`config.mk`:
```
export PLATFORM = asap7
export DESIGN_NAME = alarm_timekeeper
export DESIGN_NICKNAME = d
export VERILOG_FILES = /design/src/rtl/alarm_timekeeper.sv
export SDC_FILE = /design/constraint.sdc
export NUM_CORES = 1
export LEC_CHECK = 0
export BUFFER_PORTS_ARGS = -buffer_cell BUFx2_ASAP7_75t_R
export CAP_MARGIN = 0
export CORE_MARGIN = 1.5
export CORE_UTILIZATION = 50
export CORNER = BC
export CTS_BUF_LIST = BUFx8_ASAP7_75t_R
export DETAILED_ROUTE_END_ITERATION = 12
export MAX_ROUTING_LAYER = M5
export PLACE_DENSITY = 0.68
export SLEW_MARGIN = 20
export SYNTH_ARGS = -nofsm -noshare
export SYNTH_HDL_FRONTEND = slang
export SYNTH_SLANG_ARGS = --single-unit
```
`constraint.sdc`:
```
# times in ps, capacitances in fF
create_clock -name clk -period 270 [get_ports clk]
set_input_delay 13.5 -clock clk [delete_from_list [all_inputs] [get_ports clk]]
set_output_delay 13.5 -clock clk [all_outputs]
set_load 2 [all_outputs]
```
`src/rtl/alarm_timekeeper.sv`:
```
// Time-of-day counter for the alarm: CLK_HZ prescaler to a 1 Hz tick, BCD hh:mm:ss, set mode.
// Optional feature: define TWELVE_HOUR_EN for a 12..11 hour sequence with a PM flag.
module alarm_timekeeper #(
  parameter int CLK_HZ = 10_000_000
) (
  input  logic       clk,
  input  logic       reset,
  input  logic       ena,
  input  logic       set_en,
  input  logic       hour_inc,
  input  logic       min_inc,
  output logic [7:0] hh,
  output logic [7:0] mm,
  output logic [7:0] ss,
  output logic       pm,
  output logic       sec_tick,
  output logic       min_tick
);

  localparam int PW = (CLK_HZ > 1) ? $clog2(CLK_HZ) : 1;
  localparam logic [PW-1:0] PRE_MAX = PW'(CLK_HZ - 1);

`ifdef TWELVE_HOUR_EN
  localparam logic [7:0] HOUR_RST  = 8'h12;
  localparam logic [7:0] HOUR_TOP  = 8'h12;
  localparam logic [7:0] HOUR_WRAP = 8'h01;
`else
  localparam logic [7:0] HOUR_RST  = 8'h00;
  localparam logic [7:0] HOUR_TOP  = 8'h23;
  localparam logic [7:0] HOUR_WRAP = 8'h00;
`endif

  logic [PW-1:0] pre_q, pre_d;
  logic [7:0]    hh_q, hh_d;
  logic [7:0]    mm_q, mm_d;
  logic [7:0]    ss_q, ss_d;
  logic          hour_step;

  // One BCD step with units carrying into tens; callers handle the wrap point.
  function automatic logic [7:0] bcd_step(input logic [7:0] v);
    if (v[3:0] == 4'd9) return {v[7:4] + 4'd1, 4'd0};
    else                return {v[7:4], v[3:0] + 4'd1};
  endfunction

  function automatic logic [7:0] inc60(input logic [7:0] v);
    if (v == 8'h59) return 8'h00;
    else            return bcd_step(v);
  endfunction

  function automatic logic [7:0] inc_hour(input logic [7:0] v);
    if (v == HOUR_TOP) return HOUR_WRAP;
    else               return bcd_step(v);
  endfunction

  assign sec_tick = ena & ~set_en & (pre_q == PRE_MAX);
  assign min_tick = sec_tick & (ss_q == 8'h59);

  always_comb begin
    pre_d     = pre_q;
    hh_d      = hh_q;
    mm_d      = mm_q;
    ss_d      = ss_q;
    hour_step = 1'b0;
    if (ena) begin
      if (set_en) begin
        pre_d = '0;
        ss_d  = 8'h00;
        if (min_inc) mm_d = inc60(mm_q);
        hour_step = hour_inc;
      end else begin
        pre_d = (pre_q == PRE_MAX) ? '0 : pre_q + 1'b1;
        if (sec_tick) begin
          ss_d = inc60(ss_q);
          if (ss_q == 8'h59) begin
            mm_d = inc60(mm_q);
            hour_step = (mm_q == 8'h59);
          end
        end
      end
    end
    if (hour_step) hh_d = inc_hour(hh_q);
  end

  always_ff @(posedge clk or negedge reset) begin
    if (!reset) begin
      pre_q <= '0;
      hh_q  <= HOUR_RST;
      mm_q  <= 8'h00;
      ss_q  <= 8'h00;
    end else begin
      pre_q <= pre_d;
      hh_q  <= hh_d;
      mm_q  <= mm_d;
      ss_q  <= ss_d;
    end
  end

`ifdef TWELVE_HOUR_EN
  logic pm_q, pm_d;

  // PM flips only on 11 -> 12, whether reached by rollover or by hour_inc.
  assign pm_d = pm_q ^ (hour_step & (hh_q == 8'h11));

  always_ff @(posedge clk or negedge reset) begin
    if (!reset) pm_q <= 1'b0;
    else        pm_q <= pm_d;
  end

  assign pm = pm_q;
`else
  assign pm = 1'b0;
`endif

  assign hh = hh_q;
  assign mm = mm_q;
  assign ss = ss_q;

endmodule

```
==> reports/metrics.csv, run 1 <==
stage;metric;value;unit
setup_path;worstSetupPathType;flop to flop;
detailed_routing;drt_pass1_iterations;4;
setup_path;crit_family;simple AND/OR/NAND/NOR gates;
setup_path;cp.arrival;276;ps
cts;clockBufferDepth;2;
synthesis;synth.top_cell.area_share;42.0;%
synthesis;yosysTopAreaCell;DFFASRHQNx1;
pwr;p_per_area;15400;nW/µm²
detailed_routing;post_drt_wl_per_cell;1.79;µm
status;status;finished clean;
timing;setup_tns;0;ps
synthesis;ys_types;32;
setup_path;cp-start-kind;flop;
detailed_routing;vias_per_cell;6.97;
timing;clock_skew;2.67;ps
timing;tightest_slew;155;ps
timing;finalSetupViolations;0;
timing;drv_slew;0;
synthesis;synthTopCellsByArea;DFFASRHQNx1 (42%), AO21x1 (4.9%), AND3x1 (4.2%), INVx1 (4.0%), AND4x1 (3.5%);
setup_path;crit_path_top_delay_cell;DFFASRHQNx1;
worst_hold_path;hp-class;primary input to flop;
final_layout;fillerInstances;488;
cts;cts_resized;0;
cts;insertion_delay;38;ps
grt;grt_pass1_vias;2963;
floorplanning;die_y;12.3;µm
cts;root_buffer;BUFx8;
cts;cts_made_buffers;5;
final_layout;layout_common_cells;DFFASRHQNx1 (48), TIEHIx1 (48), INVx1 (41), BUFx2 (31), AO21x1 (24);
setup_path;required;294;ps
place;placement.setup.worst_slack;23.2;ps
setup_path;critPathCaptureType;flop;
detailed_routing;detail_route.iter0.violations;89;
cts;postCtsSetupRepairBufs;0;
timing;slew_headroom;51.6;%
cts;clock-sinks;48;
setup_path;path_cells;OR4x1 -> OR5x1 -> OR5x1 -> OR4x1 -> XNOR2x1 -> AND2x2;
timing;rsz0062_at_grt;false;
floorplanning;die_x;12.3;µm
timing;finalHoldViolCount;0;
pwr;peakVddDrop;0.00622;V
floorplanning;coreArea;85.3;µm²
grt;grt.overflow.total;0;
synthesis;syn_area;43.3;µm²
run;cap_viol_max_count;0;
grt;grt_max_degree;49;
synthesis;syn_inst;316;
floorplanning;dieArea;151;µm²
pwr;leakagePower;25.0;nW
synthesis;ys_seq_area_share;42.0;%
setup_path;cpPeakStageDelay;59;ps
place;place.gp.congestion;0.593;
cts;htree_levels;2;
cts;cts_tree;built;
setup_path;path_max_fanout;7;
floorplanning;ioPinCount;33;
timing;period_share;93.2;%
floorplanning;start_util;50.8;%
floorplanning;row_count;34;
timing;fmax;3.97;GHz
synthesis;synth_area_per_cell;0.137;µm²
timing;fin_ws;18.3;ps
detailed_routing;vias;3249;
detailed_routing;route.detailed.drc;0;
synthesis;ys_ff_latch;48;
cts;cts-hold-fix-buffers;0;
grt;grt_pass1_wl;1.38;mm
grt;grt.total_usage;8.93;%
cts;clkTransAtPathRegs;15;ps
final_layout;layout-drive-gt1-share;24.4;%
final_layout;antenna_cells;0;
detailed_routing;wirelength;832;µm
timing;final.min_clock_period;252;ps
detailed_routing;final_antenna_net_count;0;
final_layout;final_nets;404;
synthesis;yosysWarnings;1;
place;port_buffers;31;
place;hpwl;607;µm
setup_path;cp_num_buf_inv;0;
final_layout;synthToLayoutAreaGrowth;16.6;%
cell usage after synthesis (all sizes together):
library cell   n
AND3          21
AOI22          1
AO21          24
AO32           1
INV           40
OR5            4
OAI22          5
TIEHI          1
NAND2         16
OR3           15
AO221          4
TIELO          1
OAI21         11
XNOR2          9
OA21          11
AOI211         2
AO31           1
NOR2          14
OR2            6
OR4           10
AND2          14
DFFASRHQN     48
OA211          6
AND5          10
BUF           16
AO222          1
AND4          15
NAND3          2
AOI21          7
layout make-up:
class                           count  area (µm²)  share of cell area [%]
Clock inverter                      2       0.102                   0.202
Multi-Input combinational cell    210        22.0                    43.6
Tap cell                           68        1.98                    3.93
Timing Repair Buffer               44        3.40                    6.73
Inverter                           40        1.75                    3.47
Sequential cell                    48        18.2                    36.0
Clock buffer                        5       0.875                    1.73
Tie cell                           49        2.14                    4.25
flip-flops by register name, indices dropped and copies added (netlist names):
signal  cells
mm          8
hh          8
pre_q      24
ss          8
tightest hold or removal path, cell delays in order:
cell and delay [ps]:
BUFx2 21, AOI21x1 11, AOI21x1 6
per-stage QoR:
step / power [mW] / cells / util [%] / cell area, µm² / hold slack (ps)
after floorplan: 0.537 / 363 / - / 45.3 / -3.40
after global placement: 0.605 / 459 / 58.1 / 49.5 / 43.0
after detailed placement: 0.606 / 459 / 58.1 / 49.5 / 43.2
after CTS: 0.777 / 466 / 59.2 / 50.5 / 3.58
after global routing: 0.804 / 466 / 59.2 / 50.5 / 5.00
final: 0.777 / 466 / 59.2 / 50.5 / 4.23
kinds of logic (layout without fill, tap and decap cells):
group,after synthesis,in the layout,share of synthesized area (%)
other,2,49,0.202
and+or+nand+nor,127,127,28.2
AOI/OAI and AO/OA,74,74,19.3
xor gates and xnor gates,9,9,3.40
DFF,48,48,42.0
buffers and inverters,56,91,6.84
worst paths after layout:
path                       depth (start not counted)        end     start  slack, ps
min in group asynchronous                          1      hh[5]     reset          6
max in group asynchronous                          1  pre_q[14]     reset        235
max                                                6  pre_q[23]  pre_q[9]         18
min                                                3      mm[0]       ena          4
max reg2reg                                        6  pre_q[23]  pre_q[9]         18
min reg2reg                                        1      mm[3]     mm[3]         44
routing by layer:
metal | part of all wire [%] | wire length [µm] | track usage (%) | vias to the layer above
M2 | 40 | 331 | 16.2 | 1797
M5 | 2.6 | 22 | 1.53 | 0
M7 | 0 | 0 | - | -
M3 | 49 | 404 | 13.9 | 196
M1 | - | - | - | 1234
M4 | 8.9 | 74 | 1.72 | 22
M6 | 0 | 0 | - | 0
power breakdown:
part	leakage (nW)	switching, mW	internal (mW)
Combinational	19.0	0.155	0.144
Sequential	5.18	0.0560	0.246
Clock	0.810	0.0890	0.0864
Total	25.0	0.300	0.477
(Power assumes the default switching activity.)
==> run 2, diff against run 1 <==
- CELL_PAD_IN_SITES_DETAIL_PLACEMENT: not set -> 1
- CELL_PAD_IN_SITES_GLOBAL_PLACEMENT: not set -> 1
- CORE_MARGIN: 1.5 -> 1.2
- CORE_UTILIZATION: 50 -> 31
- PLACE_DENSITY: 0.68 -> 0.55
==> reports/metrics.csv, run 2 (synthesis results as in run 1) <==
stage;metric;value;unit;change
status;status;finished clean;;unchanged
cts;cts_tree;built;;unchanged
place;hpwl;716;µm;was 607 µm
worst_hold_path;hp-class;primary input to asynchronous set/reset pin;;was primary input to flop
pwr;p_switching;306;µW;was 300 µW
cts;clockBufferDepth;2;;unchanged
timing;slew_headroom;46.4;%;was 51.6%
floorplanning;die_y;14.2;µm;was 12.3 µm
pwr;leakagePower;25.5;nW;was 25.0 nW
place;port_buffers;31;;unchanged
detailed_routing;wirelength;974;µm;was 832 µm
floorplanning;die_x;14.2;µm;was 12.3 µm
detailed_routing;vias;3271;;was 3249
timing;tightest_slew;171;ps;was 155 ps
floorplanning;dieArea;202;µm²;was 151 µm²
grt;grt.total_usage;8.05;%;was 8.93%
cts;root_buffer;BUFx8;;unchanged
setup_path;critPathCaptureType;flop;;unchanged
grt;grt_pass1_vias;3198;;was 2963
grt;grt.overflow.total;0;;unchanged
timing;clock_skew;2.41;ps;was 2.67 ps
setup_path;path_max_fanout;5;;was 7
pwr;clkPwrFrac;23.2;%;was 22.6%
detailed_routing;route.detailed.drc;0;;unchanged
pwr;switching_share;39.0;%;was 38.6%
pwr;p_per_area;15300;nW/µm²;was 15400 nW/µm²
final_layout;final_nets;407;;was 404
floorplanning;coreArea;137;µm²;was 85.3 µm²
setup_path;worstSetupPathType;flop to flop;;unchanged
timing;final.min_clock_period;250;ps;was 252 ps
pwr;peakVddDrop;0.00454;V;was 0.00622 V
place;place.gp.congestion;0.602;;was 0.593
cts;clkTransAtPathRegs;14;ps;was 15 ps
pwr;combPwrFrac;38.2;%;was 38.5%
setup_path;r2r_cells;6;;unchanged
final_layout;synthToLayoutAreaGrowth;18.6;%;was 16.6%
final_layout;largest_reg_flops;24;;unchanged
timing;hold_slack;6.21;ps;was 4.23 ps
detailed_routing;drt_pass1_iterations;3;;was 4
timing;finalSetupViolations;0;;unchanged
timing;rsz0062_at_grt;false;;unchanged
cts;htree_levels;2;;unchanged
detailed_routing;vias_per_cell;6.70;;was 6.97
floorplanning;row_count;43;;was 34
detailed_routing;detail_route.iter0.violations;92;;was 89
cts;insertion_delay;39;ps;was 38 ps
floorplanning;ioPinCount;33;;unchanged
cts;cts_resized;0;;unchanged
final_layout;antenna_cells;0;;unchanged
final_layout;layout_common_cells;DFFASRHQNx1 (48), TIEHIx1 (48), INVx1 (41), BUFx2 (31), AO21x1 (24);;unchanged
detailed_routing;final_antenna_net_count;0;;unchanged
cts;cts-hold-fix-buffers;0;;unchanged
timing;drv_slew;0;;unchanged
timing;period_share;92.5;%;was 93.2%
final_layout;layout-drive-gt1-share;25.1;%;was 24.4%
cts;postCtsSetupRepairBufs;0;;unchanged
grt;grt_pass1_wl;1.58;mm;was 1.38 mm
timing;fmax;4.00;GHz;was 3.97 GHz
run;cap_viol_max_count;0;;unchanged
timing;finalHoldViolCount;0;;unchanged
cts;cts_made_buffers;5;;unchanged
setup_path;required;295;ps;was 294 ps
timing;setup_tns;0;ps;unchanged
setup_path;cp-start-kind;flop;;unchanged
setup_path;cp.arrival;275;ps;was 276 ps
cts;clock-sinks;48;;unchanged
pwr;p_int;479;µW;was 477 µW
pwr;seq_power_share;38.6;%;was 38.9%
floorplanning;start_util;31.7;%;was 50.8%
grt;grt_max_degree;49;;unchanged
final_layout;largest-register;pre_q;;unchanged
detailed_routing;post_drt_wl_per_cell;2.00;µm;was 1.79 µm
==> run 2: metal layers <==
metal  global-route usage (%)  up-vias  routed length, µm
M1                          -     1240                  -
M2                       14.6     1906                425
M6                          -        0                  0
M3                       12.4      101                485
M5                       1.36        0                 21
M7                          -        -                  0
M4                       1.62       24                 42
==> run 2: through the flow <==
stage | area, µm² | utilization, % | total power, mW | worst slack [ps] | std cells
after global routing | 51.3 | 37.6 | 0.821 | 12.7 | 488
after detailed placement | 50.3 | 36.8 | 0.610 | 21.3 | 480
after floorplan | 45.3 | - | 0.537 | 22.3 | 363
after global placement | 50.3 | 36.8 | 0.609 | 23.2 | 480
after CTS | 51.3 | 37.6 | 0.793 | 18.9 | 488
final | 51.3 | 37.6 | 0.785 | 20.2 | 488
==> run 2: final cells by class <==
cell class,instances,area [µm²]
Fill cell,846,85.3
Multi-Input combinational cell,210,22.0
Sequential cell,48,18.2
Timing Repair Buffer,47,3.66
Tap cell,86,2.51
Tie cell,49,2.14
Inverter,40,1.75
Clock buffer,5,0.875
Clock inverter,3,0.175
==> run 2: power groups by stage <==
stage	logic, mW	registers, mW	clock network (mW)
after global routing	0.318	0.307	0.196
final	0.300	0.303	0.182
after global placement	0.301	0.308	0
after detailed placement	0.302	0.308	0
after CTS	0.303	0.304	0.187
after floorplan	0.243	0.294	0
==> run 2: worst paths after layout <==
kind | startpoint | end | slack [ps]
max reg2reg | pre_q[1] | pre_q[23] | 20
max | pre_q[1] | pre_q[23] | 20
min reg2reg | mm[3] | mm[3] | 44
max in group asynchronous | reset | ss[2] | 230
min | reset | pre_q[19] | 6
min in group clk | ena | pre_q[17] | 7
==> run 2: worst max-delay path, stage by stage, from the launching register on <==
cell         delay [ps]
DFFASRHQNx1          53
OR4x1                41
OR5x1                42
OR5x1                42
OR4x1                34
XNOR2x1              10
AND2x2               16
==> run 3, diff against run 2 <==
- BUFFER_PORTS_ARGS: -buffer_cell BUFx2_ASAP7_75t_R -> not set
- DONT_BUFFER_PORTS: not set -> 1
- PLACE_DENSITY: 0.55 -> 0.52
==> reports/metrics.csv, run 3 (synthesis results as in run 1) <==
stage;metric;value;unit;change
timing;rsz0062_at_grt;false;;unchanged
setup_path;cp-start-kind;flop;;unchanged
setup_path;cp_common_cell;OR4x1;;
timing;finalSetupViolations;0;;unchanged
cts;cts_made_buffers;5;;unchanged
setup_path;path_max_fanout;5;;unchanged
cts;htree_levels;2;;unchanged
place;placement.setup.worst_slack;25.7;ps;was 21.3 ps
place;dp_cells;449;;was 480
cts;postCtsSetupRepairBufs;0;;unchanged
final_layout;stdcell_count;460;;was 488
detailed_routing;detail_route.iter0.violations;68;;was 92
pwr;p_per_area;15300;nW/µm²;about the same
detailed_routing;drt_pass1_iterations;4;;was 3
floorplanning;dieArea;202;µm²;unchanged
place;place.gp.congestion;0.581;;was 0.602
floorplanning;start_util;31.7;%;unchanged
setup_path;cp.arrival;271;ps;was 275 ps
cts;insertion_delay;38;ps;was 39 ps
grt;grt.total_usage;8.22;%;was 8.05%
pwr;total_power;753;µW;was 785 µW
timing;period_share;91.4;%;was 92.5%
setup_path;critPathCaptureType;flop;;unchanged
cts;cts_tree;built;;unchanged
timing;setup_tns;0;ps;unchanged
final_layout;layout.area.seq;18.2;µm²;unchanged
status;status;finished clean;;unchanged
final_layout;synthToLayoutAreaGrowth;13.9;%;was 18.6%
timing;fin_ws;23.2;ps;was 20.2 ps
timing;fmax;4.05;GHz;was 4.00 GHz
timing;slew_headroom;50.0;%;was 46.4%
setup_path;crit_path_top_delay_cell;DFFASRHQNx1;;unchanged
place;hpwl;709;µm;was 716 µm
timing;final.min_clock_period;247;ps;was 250 ps
grt;grt_max_degree;49;;unchanged
setup_path;worstSetupPathType;flop to flop;;unchanged
final_layout;final_nets;379;;was 407
detailed_routing;route.detailed.drc;0;;unchanged
cts;clockBufferDepth;2;;unchanged
final_layout;layout-drive-gt1-share;19.5;%;was 25.1%
worst_hold_path;hp-class;primary input to flop;;was primary input to asynchronous set/reset pin
floorplanning;die_y;14.2;µm;unchanged
detailed_routing;vias;3200;;was 3271
floorplanning;row_count;43;;unchanged
floorplanning;die_x;14.2;µm;unchanged
final_layout;multiInputGateArea;22.0;µm²;unchanged
timing;finalHoldViolCount;0;;unchanged
setup_path;cpPeakStageDelay;50;ps;was 53 ps
grt;grt_pass1_vias;2971;;was 3198
final_layout;largest_reg_flops;24;;unchanged
grt;grt_pass1_wl;1.58;mm;about the same
timing;clock_skew;2.47;ps;was 2.41 ps
pwr;leakagePower;23.7;nW;was 25.5 nW
setup_path;path_cells;OR4x1 -> BUFx3 -> OR2x2 -> OR4x1 -> OR4x1 -> XNOR2x2 -> AND2x2;;was OR4x1 -> OR5x1 -> OR5x1 -> OR4x1 -> XNOR2x1 -> AND2x2
pwr;peakVddDrop;0.00590;V;was 0.00454 V
detailed_routing;post_drt_wl_per_cell;2.17;µm;was 2.00 µm
floorplanning;ioPinCount;33;;unchanged
detailed_routing;wirelength;998;µm;was 974 µm
detailed_routing;final_antenna_net_count;0;;unchanged
cts;clkTransAtPathRegs;14;ps;about the same
final_layout;fin_util;36.1;%;was 37.6%
cts;cts-hold-fix-buffers;3;;was 0
setup_path;required;295;ps;about the same
final_layout;fillerInstances;820;;was 846
final_layout;largest-register;pre_q;;unchanged
floorplanning;coreArea;137;µm²;unchanged
cts;clock-sinks;48;;unchanged
timing;tightest_slew;160;ps;was 171 ps
grt;grt.overflow.total;0;;unchanged
final_layout;layout_common_cells;DFFASRHQNx1 (48), TIEHIx1 (48), INVx1 (41), AO21x1 (24), AND3x1 (21);;was DFFASRHQNx1 (48), TIEHIx1 (48), INVx1 (41), BUFx2 (31), AO21x1 (24)
place;port_buffers;0;;was 31
cts;cts_resized;0;;unchanged
cts;root_buffer;BUFx8;;unchanged
detailed_routing;vias_per_cell;6.96;;was 6.70
run;cap_viol_max_count;0;;unchanged
final_layout;antenna_cells;0;;unchanged
timing;drv_slew;0;;unchanged
==> run 3: path summary, 6_finish.rpt <==
path	start	to	slack, ps	cells past startpoint
setup / recovery	pre_q[2]	pre_q[12]	23	7
hold / removal	set_en	ss[5]	2	3
min in group asynchronous	reset	hh[5]	6	1
hold reg to reg	pre_q[6]	pre_q[6]	44	1
max in group asynchronous	reset	pre_q[15]	233	1
setup reg to reg	pre_q[2]	pre_q[12]	23	7
==> run 3: worst max-delay path: cells and delay by family, from the launching register on <==
family        cells  cell delay (ps)
xor+xnor          1               21
buf+inv           1               21
flops             1               50
simple gates      5              139
==> run 3: per-stage QoR <==
stage          area [µm²]  hold WS (ps)
5_1_grt              49.3         0.522
6_report             49.3          1.62
3_5_place_dp         48.0         -2.45
2_1_floorplan        45.3         -3.40
4_1_cts              49.3        0.0441
3_3_place_gp         48.0         -2.36
==> run 3: where the power goes <==
part,internal (mW),switching (mW)
sequential,0.246,0.0563
combinational,0.118,0.149
clock,0.0882,0.0952
total,0.452,0.300
==> run 3: cell type report <==
type	instances	area share, %
tie	49	4.35
tap	86	5.09
multi-input combinational	210	44.7
timing repair buffer	19	3.28
clock inverter	3	0.355
sequential	48	36.9
inverter	40	3.55
clock buffer	5	1.77
==> run 3: metal layers <==
| layer | vias to the layer above | track usage, % | routed length, µm |
|---|---|---|---|
| M7 | - | - | 0 |
| M6 | 0 | - | 0 |
| M5 | 0 | 1.50 | 30 |
| M4 | 24 | 2.80 | 83 |
| M3 | 132 | 11.8 | 460 |
| M2 | 1861 | 14.8 | 424 |
| M1 | 1183 | - | - |
